--- src/rtl/alu381_pipe.sv ---
// -----------------------------------------------------------------------------
// alu381_pipe
//
// Pipelined, parametrised successor to the 4-bit 74LS381-style ALU. It keeps
// the 3-bit function select, widens the datapath to WIDTH bits, and adds a
// PRESET function, status flags (C/Z/N/V) and an accumulator that can replace
// operand A.
//
// Pipeline:
//   stage 1 : operand registers (a, b, sel, use_acc) loaded on input transfer
//   stage 2 : result and flag registers, loaded as stage 1 moves forward
//   Latency is 2 cycles with no stall; throughput is one beat per cycle.
//
// Handshake (both sides): a beat moves on a rising edge where valid && ready.
// A producer holds valid and its payload until it sees ready. The ALU holds
// out_valid and every out_* value steady while out_valid && !out_ready.
// out_ready may be high while out_valid is low. in_ready depends
// combinationally on out_ready, so a full pipe can accept a new beat in the
// same cycle the oldest result leaves.
//
// Ports:
//   clk         in   rising-edge clock
//   rst         in   asynchronous, active-high reset
//   in_valid    in   operand beat valid
//   in_ready    out  ALU accepts a beat this cycle
//   in_a        in   operand A            [WIDTH-1:0]
//   in_b        in   operand B            [WIDTH-1:0]
//   in_sel      in   function select      [2:0]
//   in_use_acc  in   1: use the accumulator in place of A at compute time
//   out_valid   out  result valid
//   out_ready   in   consumer accepts result
//   out_f       out  result               [WIDTH-1:0]
//   out_c       out  carry / no-borrow
//   out_z       out  out_f == 0
//   out_n       out  out_f[WIDTH-1]
//   out_v       out  signed overflow (add/subtract only)
//   acc         out  accumulator (newest computed result) [WIDTH-1:0]
// -----------------------------------------------------------------------------
module alu381_pipe #(
    parameter int WIDTH = 8
) (
    input  logic             clk,
    input  logic             rst,
    input  logic             in_valid,
    output logic             in_ready,
    input  logic [WIDTH-1:0] in_a,
    input  logic [WIDTH-1:0] in_b,
    input  logic [2:0]       in_sel,
    input  logic             in_use_acc,
    output logic             out_valid,
    input  logic             out_ready,
    output logic [WIDTH-1:0] out_f,
    output logic             out_c,
    output logic             out_z,
    output logic             out_n,
    output logic             out_v,
    output logic [WIDTH-1:0] acc
);

    // -------------------------------------------------------------------------
    // Function select encoding
    // -------------------------------------------------------------------------
    localparam logic [2:0] SEL_CLEAR  = 3'b000;
    localparam logic [2:0] SEL_B_SUB_A = 3'b001;
    localparam logic [2:0] SEL_A_SUB_B = 3'b010;
    localparam logic [2:0] SEL_ADD    = 3'b011;
    localparam logic [2:0] SEL_XOR    = 3'b100;
    localparam logic [2:0] SEL_OR     = 3'b101;
    localparam logic [2:0] SEL_AND    = 3'b110;
    localparam logic [2:0] SEL_PRESET = 3'b111;

    localparam int MSB = WIDTH - 1;

    // -------------------------------------------------------------------------
    // Stage 1 registers
    // -------------------------------------------------------------------------
    logic             s1_valid_q;
    logic [WIDTH-1:0] s1_a_q;
    logic [WIDTH-1:0] s1_b_q;
    logic [2:0]       s1_sel_q;
    logic             s1_use_acc_q;

    // -------------------------------------------------------------------------
    // Stage 2 registers (drive the outputs directly)
    // -------------------------------------------------------------------------
    logic             s2_valid_q;
    logic [WIDTH-1:0] s2_f_q;
    logic             s2_c_q;
    logic             s2_z_q;
    logic             s2_n_q;
    logic             s2_v_q;
    logic [WIDTH-1:0] acc_q;

    // -------------------------------------------------------------------------
    // Pipeline control
    // -------------------------------------------------------------------------
    logic s2_adv;   // stage 2 may load this cycle (empty or being drained)
    logic in_fire;  // input beat transfers on this edge

    assign s2_adv   = !s2_valid_q || out_ready;
    assign in_ready = !s1_valid_q || s2_adv;
    assign in_fire  = in_valid && in_ready;

    // -------------------------------------------------------------------------
    // Compute: evaluated on the stage-1 contents, captured by stage 2.
    // The accumulator already holds the result of the beat directly ahead,
    // because that beat loaded stage 2 no later than this beat's compute edge.
    // -------------------------------------------------------------------------
    logic [WIDTH-1:0] aeff;
    logic [WIDTH:0]   sum_d;
    logic [WIDTH-1:0] f_d;
    logic             c_d;
    logic             v_d;
    logic             z_d;
    logic             n_d;

    always_comb begin
        aeff  = s1_use_acc_q ? acc_q : s1_a_q;
        sum_d = '0;
        f_d   = '0;
        c_d   = 1'b0;
        v_d   = 1'b0;

        case (s1_sel_q)
            SEL_CLEAR: begin
                f_d = '0;
                c_d = 1'b0;
            end
            SEL_B_SUB_A: begin
                // Two's-complement subtract; carry out set means no borrow.
                sum_d = {1'b0, s1_b_q} + {1'b0, ~aeff} + (WIDTH+1)'(1);
                f_d   = sum_d[WIDTH-1:0];
                c_d   = sum_d[WIDTH];
                v_d   = (s1_b_q[MSB] ^ aeff[MSB]) & (f_d[MSB] ^ s1_b_q[MSB]);
            end
            SEL_A_SUB_B: begin
                sum_d = {1'b0, aeff} + {1'b0, ~s1_b_q} + (WIDTH+1)'(1);
                f_d   = sum_d[WIDTH-1:0];
                c_d   = sum_d[WIDTH];
                v_d   = (aeff[MSB] ^ s1_b_q[MSB]) & (f_d[MSB] ^ aeff[MSB]);
            end
            SEL_ADD: begin
                sum_d = {1'b0, aeff} + {1'b0, s1_b_q};
                f_d   = sum_d[WIDTH-1:0];
                c_d   = sum_d[WIDTH];
                v_d   = ~(aeff[MSB] ^ s1_b_q[MSB]) & (f_d[MSB] ^ aeff[MSB]);
            end
            SEL_XOR: f_d = aeff ^ s1_b_q;
            SEL_OR:  f_d = aeff | s1_b_q;
            SEL_AND: f_d = aeff & s1_b_q;
            SEL_PRESET: f_d = '1;
            default: f_d = '0;
        endcase

        z_d = (f_d == '0);
        n_d = f_d[MSB];
    end

    // -------------------------------------------------------------------------
    // Stage 1: capture a beat on input transfer. Otherwise, when stage 2
    // advances, whatever sat in stage 1 has moved on and stage 1 empties.
    // When stage 2 is stalled and no beat arrives, stage 1 holds.
    // -------------------------------------------------------------------------
    always_ff @(posedge clk or posedge rst) begin
        if (rst) begin
            s1_valid_q   <= 1'b0;
            s1_a_q       <= '0;
            s1_b_q       <= '0;
            s1_sel_q     <= '0;
            s1_use_acc_q <= 1'b0;
        end else if (in_fire) begin
            s1_valid_q   <= 1'b1;
            s1_a_q       <= in_a;
            s1_b_q       <= in_b;
            s1_sel_q     <= in_sel;
            s1_use_acc_q <= in_use_acc;
        end else if (s2_adv) begin
            s1_valid_q   <= 1'b0;
        end
    end

    // -------------------------------------------------------------------------
    // Stage 2: result/flag registers and accumulator. Result registers load
    // only with a real beat, so out_f keeps its last value while empty, and
    // the accumulator only changes when a new result is produced.
    // -------------------------------------------------------------------------
    always_ff @(posedge clk or posedge rst) begin
        if (rst) begin
            s2_valid_q <= 1'b0;
            s2_f_q     <= '0;
            s2_c_q     <= 1'b0;
            s2_z_q     <= 1'b0;
            s2_n_q     <= 1'b0;
            s2_v_q     <= 1'b0;
            acc_q      <= '0;
        end else if (s2_adv) begin
            s2_valid_q <= s1_valid_q;
            if (s1_valid_q) begin
                s2_f_q <= f_d;
                s2_c_q <= c_d;
                s2_z_q <= z_d;
                s2_n_q <= n_d;
                s2_v_q <= v_d;
                acc_q  <= f_d;
            end
        end
    end

    // -------------------------------------------------------------------------
    // Outputs
    // -------------------------------------------------------------------------
    assign out_valid = s2_valid_q;
    assign out_f     = s2_f_q;
    assign out_c     = s2_c_q;
    assign out_z     = s2_z_q;
    assign out_n     = s2_n_q;
    assign out_v     = s2_v_q;
    assign acc       = acc_q;

endmodule

--- config.mk ---
export PLATFORM = ihp-sg13g2
export DESIGN_NAME = alu381_pipe
export DESIGN_NICKNAME = d
export VERILOG_FILES = /design/src/rtl/alu381_pipe.sv
export SDC_FILE = /design/constraint.sdc
export NUM_CORES = 1
export LEC_CHECK = 0
export ABC_AREA = 1
export BUFFER_PORTS_ARGS = -buffer_cell sg13g2_buf_4
export CELL_PAD_IN_SITES_DETAIL_PLACEMENT = 2
export CELL_PAD_IN_SITES_GLOBAL_PLACEMENT = 2
export CORE_UTILIZATION = 33
export DETAILED_ROUTE_END_ITERATION = 12
export PLACE_DENSITY = 0.84
export RECOVER_POWER = 100
export REMOVE_ABC_BUFFERS = 1
export SYNTH_ARGS = -nofsm -noshare
export SYNTH_HDL_FRONTEND = slang
export SYNTH_SLANG_ARGS = --single-unit
--- constraint.sdc ---
create_clock -name clk -period 1.9 [get_ports clk]
set_input_delay 0.475 -clock clk [delete_from_list [all_inputs] [get_ports clk]]
set_output_delay 0.475 -clock clk [all_outputs]
set_load 0.05 [all_outputs]
# --- Yosys cells after proc, flatten, opt, wreduce, memory -nomap -nowiden ---
# Cells that the tools add are included.
op_classes:
  addsub: 5
  n_eq_ne: 7
  mux: 6
  n_bitwise: 13
  reduce_logical: 9
ops:
  columns: ["operator", "n"]
  rows:
  - ["$pmux 8 s8", 1]
  - ["$add 8x8->9", 3]
  - ["$add 9x1->9 const B", 2]
  - ["$not 8->8", 2]
  - ["$eq 3x3->1 const B", 4]
  - ["$and 8x8->8", 1]
  - ["$logic_not 8->1", 1]
  - ["$mux 8", 1]
  - ["$or 8x8->8", 1]
  - ["$xor 8x8->8", 1]
  - ["$eq 3x2->1 const B", 2]
  - ["$pmux 1 s3", 2]
  - ["$xor 1x1->1", 4]
  - ["$and 1x1->1", 3]
  - ["$eq 3x1->1 const B", 1]
  - ["$logic_not 3->1", 1]
  - ["$logic_not 1->1", 2]
  - ["$logic_or 1x1->1", 2]
  - ["$mux 1", 2]
  - ["$reduce_and 2->1", 1]
  - ["$reduce_bool 2->1", 1]
  - ["$logic_and 1x1->1", 1]
  - ["$not 1->1", 1]
word_totals:
  ff_bits: 34
  input_bits: 24
  out_inout_bits: 22
  wordCells: 51

# --- Logic depth before layout (Yosys ltp) ---
# Gate-level depths: netlist of the first run.
logic_depth:
  ltp_word: 7
  mapped_depth: 22
  mapped_depth_nobuf: 21

# --- Least setup slack after synthesis of the first run ---
# OpenSTA, ideal clock, no wires.
synth_timing:
  kind: "input port to flip-flop"
  startpoint: "in out_ready"
  endpoint: "reg s1_a_q[0]"
  setup_ps: 122
  arrival_time_ps: 1514
  t_required_ps: 1778
  setup_slack_ps: 264
  stages: 6
  path_buffers: 2
  path_cell_list: "inv_1 -> nand3_1 -> nand2_1 -> buf_1 -> buf_1 -> mux2_1"
synth_via:
  elab_chain_cells: 3
synth_lines:
  columns: ["item", "line", "rtl"]
  rows:
  - ["from (decl)", "51", "input logic out_ready,"]
  - ["$logic_or 1x1->1", "100", "assign s2_adv = !s2_valid_q || out_ready;"]
  - ["$logic_or 1x1->1", "101", "assign in_ready = !s1_valid_q || s2_adv;"]
  - ["named net in_ready", "45", "output logic in_ready,"]
  - ["$logic_and 1x1->1", "102", "assign in_fire = in_valid && in_ready;"]
  - ["to (signal assigned)", "173", "s1_a_q <= in_a;"]
  - ["to (decl)", "78", "logic [WIDTH-1:0] s1_a_q;"]
# The timed path passes the listed nets, and every way through them passes these cells.
# A chain may end at the register's enable or synchronous reset.

# --- Worst setup path in the final report of the first run ---
layout_timing:
  startpoint: "reg s1_use_acc_q"
  endpoint: "reg s2_z_q, in the netlist out_z"
layout_via:
  elab_chain_cells: 6
  word_cells_on_any_way: 12
  cone_classes: "add/sub: 5; mux: 2; bitwise: 4; reduce/logical: 1"
layout_lines:
  columns: ["item", "line", "rtl"]
  rows:
  - ["from (decl)", "81", "logic s1_use_acc_q;"]
  - ["from (signal assigned)", "176", "s1_use_acc_q <= in_use_acc;"]
  - ["$mux 8 *", "118", "aeff = s1_use_acc_q ? acc_q : s1_a_q;"]
  - ["$not 8->8", "131", "sum_d = {1'b0, s1_b_q} + {1'b0, ~aeff} + (WIDTH+1)'(1);"]
  - ["$add 8x8->9", "131", null]
  - ["$add 9x1->9", "131", null]
  - ["$pmux 8 s8 *", "124", "case (s1_sel_q)"]
  - ["$logic_not 8->1 *", "155", "z_d = (f_d == '0);"]
  - ["to (signal assigned)", "201", "s2_z_q <= z_d;"]
  - ["to (decl)", "89", "logic s2_z_q;"]
# Mark *: on every way between the ends. The rest lies on a longest branch, timed or not.

==> key figures, run 1 <==
Yosys
  • Yosys reg bits: 33
  • Top cell type's share of synthesized area: 34.35%
  • Synth area leaders: dfrbpq_1, nand2_1, a21oi_1, nor2_1, inv_1
  • Post-synthesis cell count: 384
  • Ys flop type: dfrbpq_1
  • Synthesized area: 4707 um2
  • Yosys cell types: 28
  • Synth Area per Inst: 12.26 um2
  • Largest area contributor in the netlist: dfrbpq_1
  • Synth warnings: 1
  • Seq/Total Area, Yosys: 34.35%

Worst setup path
  • Worst Setup Start Kind: flop
  • Cell mode on critical path: nand2_2
  • Critical path, cell by cell: buf_8 -> inv_8 -> nand2_2 -> nand2_2 -> inv_2 -> nand2_2 -> nand2_2 -> nand2b_2 -> o21ai_1 -> nand2_1 -> o21ai_1 -> xnor2_1 -> nand2_1 -> nand2_2 -> nor2b_2 -> nand2_1 -> nor2_2 -> nand2_2 -> nand2_2
  • CP arrival: 1.87 ns
  • Worst R2R Start: s1_use_acc_q
  • CP max-delay cell: dfrbpq_2
  • Kind of critical path: reg -> reg
  • Critical Path RT: 2.01 ns
  • RR Endpoint: out_z
  • Max Fanout on Critical Path: 8
  • R2R cell count: 19
  • Crit-path max cell delay: 0.20 ns
  • Flop2flop setup slack: about 0.14 ns
  • Crit. End Element: flop

Min path
  • Hold depth: 2
  • Min-delay worst type: reg -> reg
  • WHS Endpoint: out_v
  • Hold Crit Start: out_v

Pwr
  • Leak: 0.5334 uW
  • Power Density: 584.1 nW/um2
  • Sw Share: 43.75%
  • Net Switching: 1413 uW
  • Flop pwr share: roughly 38%
  • Worst VDD drop: approximately 13 mV
  • Comb power frac: between 50 and 60%
  • Internal power: 1816 uW
  • Clock share of power: a little under an eighth

Timing
  • Pins over their fanout limit: 0
  • Skew final: around 0.0086 ns
  • Slew Viols, Final: 0
  • Worst setup margin: 0.1438 ns
  • TNS Setup: 0 ns
  • Worst Tran Pin Value: 0.2331 ns
  • Peak Freq: roughly 570 MHz
  • Post-layout min period: approximately 1.8 ns
  • Fin crit share: 92.43%
  • Setup Viol. Count Final: 0
  • Hold Violations, Final: 0
  • Hold_ws: 0.2971 ns
  • Slew HR: 90.70%

CTS
  • Longest Clk Path Bufs: 2
  • Clock-pin slew on the worst setup and hold paths: 0.04 ns
  • Clk root buf: buf_4
  • Worst-skew pair later-pin latency: 0.23 ns
  • CTS tree: built
  • Hold_buf cts: 0
  • TritonCTS Buffers: 9
  • Clk sinks: 33
  • H-tree depth: 3

Layout
  • Commonest cells after routing, fill and taps aside: nand2_1, inv_1, buf_1, nor2_1, a21oi_1
  • Area growth from synthesis to layout: 17.46%
  • Fillers: 1030
  • Commonest non-fill, non-tap cell in the layout: nand2_1
  • Area of the multi-input gates: 2647 um2
  • Share of cells above drive strength 1: 18.67%
  • Final Util: between 30% and 40%
  • Nets@finish: 485
  • N_diodes: 0
  • Register area: 1618 um2
  • Post-route insts no fill: 466

Drt
  • WL/cell: about 26 um
  • Iter 0 DRT Violations: 99
  • Vias/cell: 5.736
  • Vias: 2673
  • TritonRoute pass-1 iters: 4
  • Total Wirelength: roughly 12 mm
  • Post-route ant nets: 0
  • # DRC: 0

Global route
  • Routing usage on Metal2: between 10% and 20%
  • First-pass GRT wire length: a little under 20 mm
  • Top Usage Layer GRT: Metal2
  • Metal3 usage: 10.85%
  • Vias in the first global route: approximately 2900
  • Largest net degree at the start of global routing: 9
  • GR Layer Usage Metal4: 0%
  • Global route total overflow: 0
  • Number of antenna violations at the first check in global routing: 0
  • Total GRT Usage: 7.111%

Floorplanning
  • Starting density of the core: 33.74%
  • Die height: 154.4 um
  • Row cnt: 31
  • Ports: 46
  • Die X-Extent: 154.4 um
  • Tap cells: 0
  • Die ar.: 23850 um2
  • Core Area: 13950 um2

Placed design
  • Placer Congestion: 0.5039
  • Placed Instances: 442
  • Place WS: -0.008464 ns
  • PortBufs: 45
  • HPWL after DPL: a little under 10 mm

Run
  • Max-cap violations: 0

Outcome
  • Status: finished, final reports clean
## cells in the mapped netlist, types with 3 or more instances
cell type / count
a221oi_1: 3
nand3_1: 21
a22oi_1: 4
nor2_2: 6
nand2_1: 70
nor3_1: 8
buf_1: 14
nor2_1: 46
nor2b_2: 3
a21oi_2: 7
inv_1: 49
xnor2_1: 7
nor2b_1: 3
nand2_2: 22
a21oi_1: 39
mux2_1: 10
inv_2: 5
o21ai_1: 23
dfrbpq_1: 33
## repair_timing
action | CTS | global route
pin swaps | 1 | 5
hold endpoints to repair | 0 | 0
endpoints found under the setup margin | 2 | 3
setup buffers | 2 | 6
gates resized for setup | 2 | 8
## critical path, delay by kind of cell (launching register included)
family	cells	cell delay (ns)
AND/OR/NAND/NOR	13	0.89
AO/OA/AOI/OAI	2	0.28
buffers and inverters	3	0.17
flip-flops	1	0.20
XOR/XNOR	1	0.10
## cell type report
cell class	instances	share of cell area [%]
Timing Repair Buffer	81	13.98
Clock buffer	9	2.363
Sequential cell	33	29.27
Multi-Input combinational cell	281	47.88
Clock inverter	7	0.6892
Inverter	55	5.809
## metrics by stage
step | power, uW | instance area, um2
6_report | 3229 | 5528
3_3_place_gp | 2906 | 5416
2_1_floorplan | 2378 | 4560
3_5_place_dp | 2952 | 5416
5_1_grt | 3452 | 5528
4_1_cts | 3343 | 5603
## power by group through the flow
stage / combinational, uW / clock [uW] / sequential [uW]
after global placement: 1660 / 0 / 1250
after global routing: 1800 / 408 / 1240
final: 1630 / 366 / 1230
after floorplan: 848 / 0 / 1530
after detailed placement: 1700 / 0 / 1250
after CTS: 1730 / 374 / 1240
## cell families after synthesis
| group | share of synthesized area, % |
|---|---|
| AND/OR/NAND/NOR | 33.46 |
| AO/OA/AOI/OAI | 16.23 |
| buffers and inverters | 9.946 |
| flip-flops | 34.35 |
| multiplexers | 3.855 |
| XOR/XNOR | 2.159 |
## per-layer routing
| metal | share of wire (%) | routed length [um] | up-vias |
|---|---|---|---|
| Metal1 | - | - | 1417 |
| Metal2 | 58 | 7043 | 1235 |
| Metal3 | 41 | 5049 | 21 |
| Metal4 | 0.92 | 112 | 0 |
| Metal5 | 0 | 0 | - |
## flip-flops by register name, summed over array words and instances (netlist names), 3 cells and up
signal    cells
out_f         8
s1_a_q        8
s1_b_q        8
s1_sel_q      3
## worst max-delay path by stage
| stage | start | to | depth (start not counted) |
|---|---|---|---|
| after global routing | s1_use_acc_q | out_z | 19 |
| final | s1_use_acc_q | out_z | 19 |
| after global placement | s1_use_acc_q | out_z | 17 |
| after floorplan | out_ready | s1_a_q[0] | 4 |
| after detailed placement | s1_use_acc_q | out_z | 16 |
| after CTS | s1_use_acc_q | out_v | 21 |
Note: power is estimated with default switching activity, not from simulation.
==> run 2: changes to the inputs <==
--- a/config.mk
+++ b/config.mk
@@ -12,7 +12,6 @@
 export CORE_UTILIZATION = 33
 export DETAILED_ROUTE_END_ITERATION = 12
 export PLACE_DENSITY = 0.84
-export RECOVER_POWER = 100
 export REMOVE_ABC_BUFFERS = 1
 export SYNTH_ARGS = -nofsm -noshare
 export SYNTH_HDL_FRONTEND = slang
==> run 2 against run 1 <==
Core utilization rose by 1.2 points. Cell count unchanged. First-iteration DRC count up 32%. Via count is 0.56% lower. Clock-buffer cell count unchanged. Global-route usage unchanged. Cell area up 3.0%. Register-to-register slack is essentially flat. Sequential share of layout area fell by 0.85 points. Hold slack gained 0.0042 ns. Sequential cell count did not move. Critical path type unchanged.
==> key figures, run 2 (same netlist as run 1, synthesis figures left out) <==
Global route
  • Largest net degree at the start of global routing: 9
  • Vias in the first global route: 2932
  • Number of antenna violations at the first check in global routing: 0
  • Total GRT Usage: 7.111%
  • First-pass GRT wire length: between 15 and 20 mm
  • Global route total overflow: 0

Timing
  • Slew Viols, Final: 0
  • Post-layout min period: 1.749 ns
  • Skew final: 0.008672 ns
  • Pins over their fanout limit: 0
  • Fin crit share: roughly 90%
  • Peak Freq: between 500 and 600 MHz
  • Hold Violations, Final: 0
  • Slew HR: 91.23%
  • Setup Viol. Count Final: 0
  • Worst Tran Pin Value: between 0.2 and 0.25 ns

Worst setup path
  • R2R cell count: 19
  • Crit. End Element: flop
  • Worst R2R Start: s1_use_acc_q
  • RR Endpoint: out_z
  • Max Fanout on Critical Path: 8
  • CP arrival: 1.86 ns
  • Kind of critical path: reg -> reg
  • Worst Setup Start Kind: flop
  • Worst Setup EP: out_z
  • Critical Path RT: 2.01 ns
  • Flop2flop setup slack: 0.15 ns
  • Worst setup startpoint: s1_use_acc_q

CTS
  • Clk root buf: buf_4
  • Worst-skew pair later-pin latency: 0.23 ns
  • Clock-pin slew on the worst setup and hold paths: around 0.040 ns
  • Hold_buf cts: 0
  • CTS tree: built
  • Clk sinks: 33
  • H-tree depth: 3
  • TritonCTS Buffers: 9
  • Longest Clk Path Bufs: 2

Layout
  • Commonest non-fill, non-tap cell in the layout: nand2_1
  • Final Util: 40.82%
  • Share of cells above drive strength 1: 24.03%
  • N_diodes: 0
  • Nets@finish: 485
  • Commonest cells after routing, fill and taps aside: nand2_1, inv_1, buf_4, nor2_1, a21oi_1
  • Fin area: 5694 um2
  • Area growth from synthesis to layout: 20.97%

Pwr
  • Worst VDD drop: 12.86 mV
  • Leak: roughly 0.53 uW
  • Power Density: 590.5 nW/um2

Placed design
  • Dpl cell area: 5416 um2
  • HPWL after DPL: 9.948 mm
  • PortBufs: 45
  • Placer Congestion: approximately 0.50

Floorplanning
  • Row cnt: 31
  • Starting density of the core: around a third
  • Die ar.: about 24000 um2
  • Die height: 154.4 um
  • Tap cells: 0
  • Core Area: around 14000 um2
  • Ports: between 40 and 50
  • Die X-Extent: 154.4 um

Drt
  • DR WL Metal4: roughly 120 um
  • DRT Metal2 WL: between 7 and 8 mm
  • WL/cell: ~26 um
  • Vias/cell: about 5.7
  • Routed wl Metal3: 5.023 mm
  • TritonRoute pass-1 iters: 4
  • Vias: 2658
  • Post-route ant nets: 0
  • Max Used Layer: Metal5
  • Iter 0 DRT Violations: 131
  • Total Wirelength: 12.16 mm
  • # DRC: 0

Outcome
  • Status: finished, final reports clean

Run
  • Max-cap violations: 0

Min path
  • Hold depth: 2
  • Min-delay worst type: reg -> reg
[run 2: cell types whose count changed in the layout (fill, tap and decap cells not counted), sizes merged]
cell         before  now
dlygate4sd2       2    0
buf              88   90
[run 2: final cells by class]
| cell class | count | area, um2 |
|---|---|---|
| sequential | 33 | 1618 |
| timing repair buffer | 81 | 932.6 |
| inverter | 55 | 321.1 |
| multi-input combinational | 281 | 2653 |
| fill | 1012 | 8256 |
| clock inverter | 7 | 38.10 |
| clock buffer | 9 | 130.6 |
[run 2: worst min-delay path by stage]
stage | start | to | slack [ns]
2_1_floorplan | s1_a_q[2] | s1_a_q[2] | 0.27
3_3_place_gp | s1_valid_q | out_valid | 0.29
3_5_place_dp | out_v | out_v | 0.29
4_1_cts | out_v | out_v | 0.30
5_1_grt | s1_valid_q | out_valid | 0.31
6_report | out_v | out_v | 0.30
[run 2: metrics by stage]
stage	power [uW]	TNS [ns]	setup slack [ns]	hold slack, ns	cells
after floorplan	2378	0	0.03489	0.2715	369
after global placement	2906	0	0.04970	0.2856	442
after detailed placement	2952	-0.01405	-0.008464	0.2887	442
final	3362	0	0.1512	0.3013	466
after CTS	3343	0	0.04087	0.3020	460
after global routing	3587	-0.02797	-0.01484	0.3140	466
[run 2: power by group]
part / internal (uW) / switching [uW] / total [uW]
Combinational: 622 / 1140 / 1760
Clock: 184 / 181 / 366
Sequential: 1130 / 105 / 1240
Total: 1940 / 1420 / 3360
[run 2: worst max-delay path, cell delays in order, from the launching register on]
cell and delay, ns:
dfrbpq_2 0.20, buf_8 0.09, inv_8 0.04, nand2_2 0.05, nand2_2 0.06, inv_2 0.04, nand2_2 0.05, nand2_2 0.09
nand2b_2 0.14, o21ai_1 0.18, nand2_1 0.10, o21ai_1 0.10, xnor2_1 0.10, nand2_1 0.06, nand2_2 0.06, nor2b_2 0.06
nand2_1 0.07, nor2_2 0.06, nand2_2 0.06, nand2_2 0.03
[run 2: layer usage]
layer / global-route usage, % / vias to the layer above
Metal3: 10.85 / 18
Metal5: 0 / -
Metal1: - / 1418
Metal2: 18.49 / 1220
Metal4: 0 / 2
[run 2: what timing repair did]
action	in CTS	in global routing
pin swaps	1	5
cloned	0	0
setup endpoints to repair	2	3
hold endpoints to repair	0	0
setup buffers	2	6
resized for setup	2	8
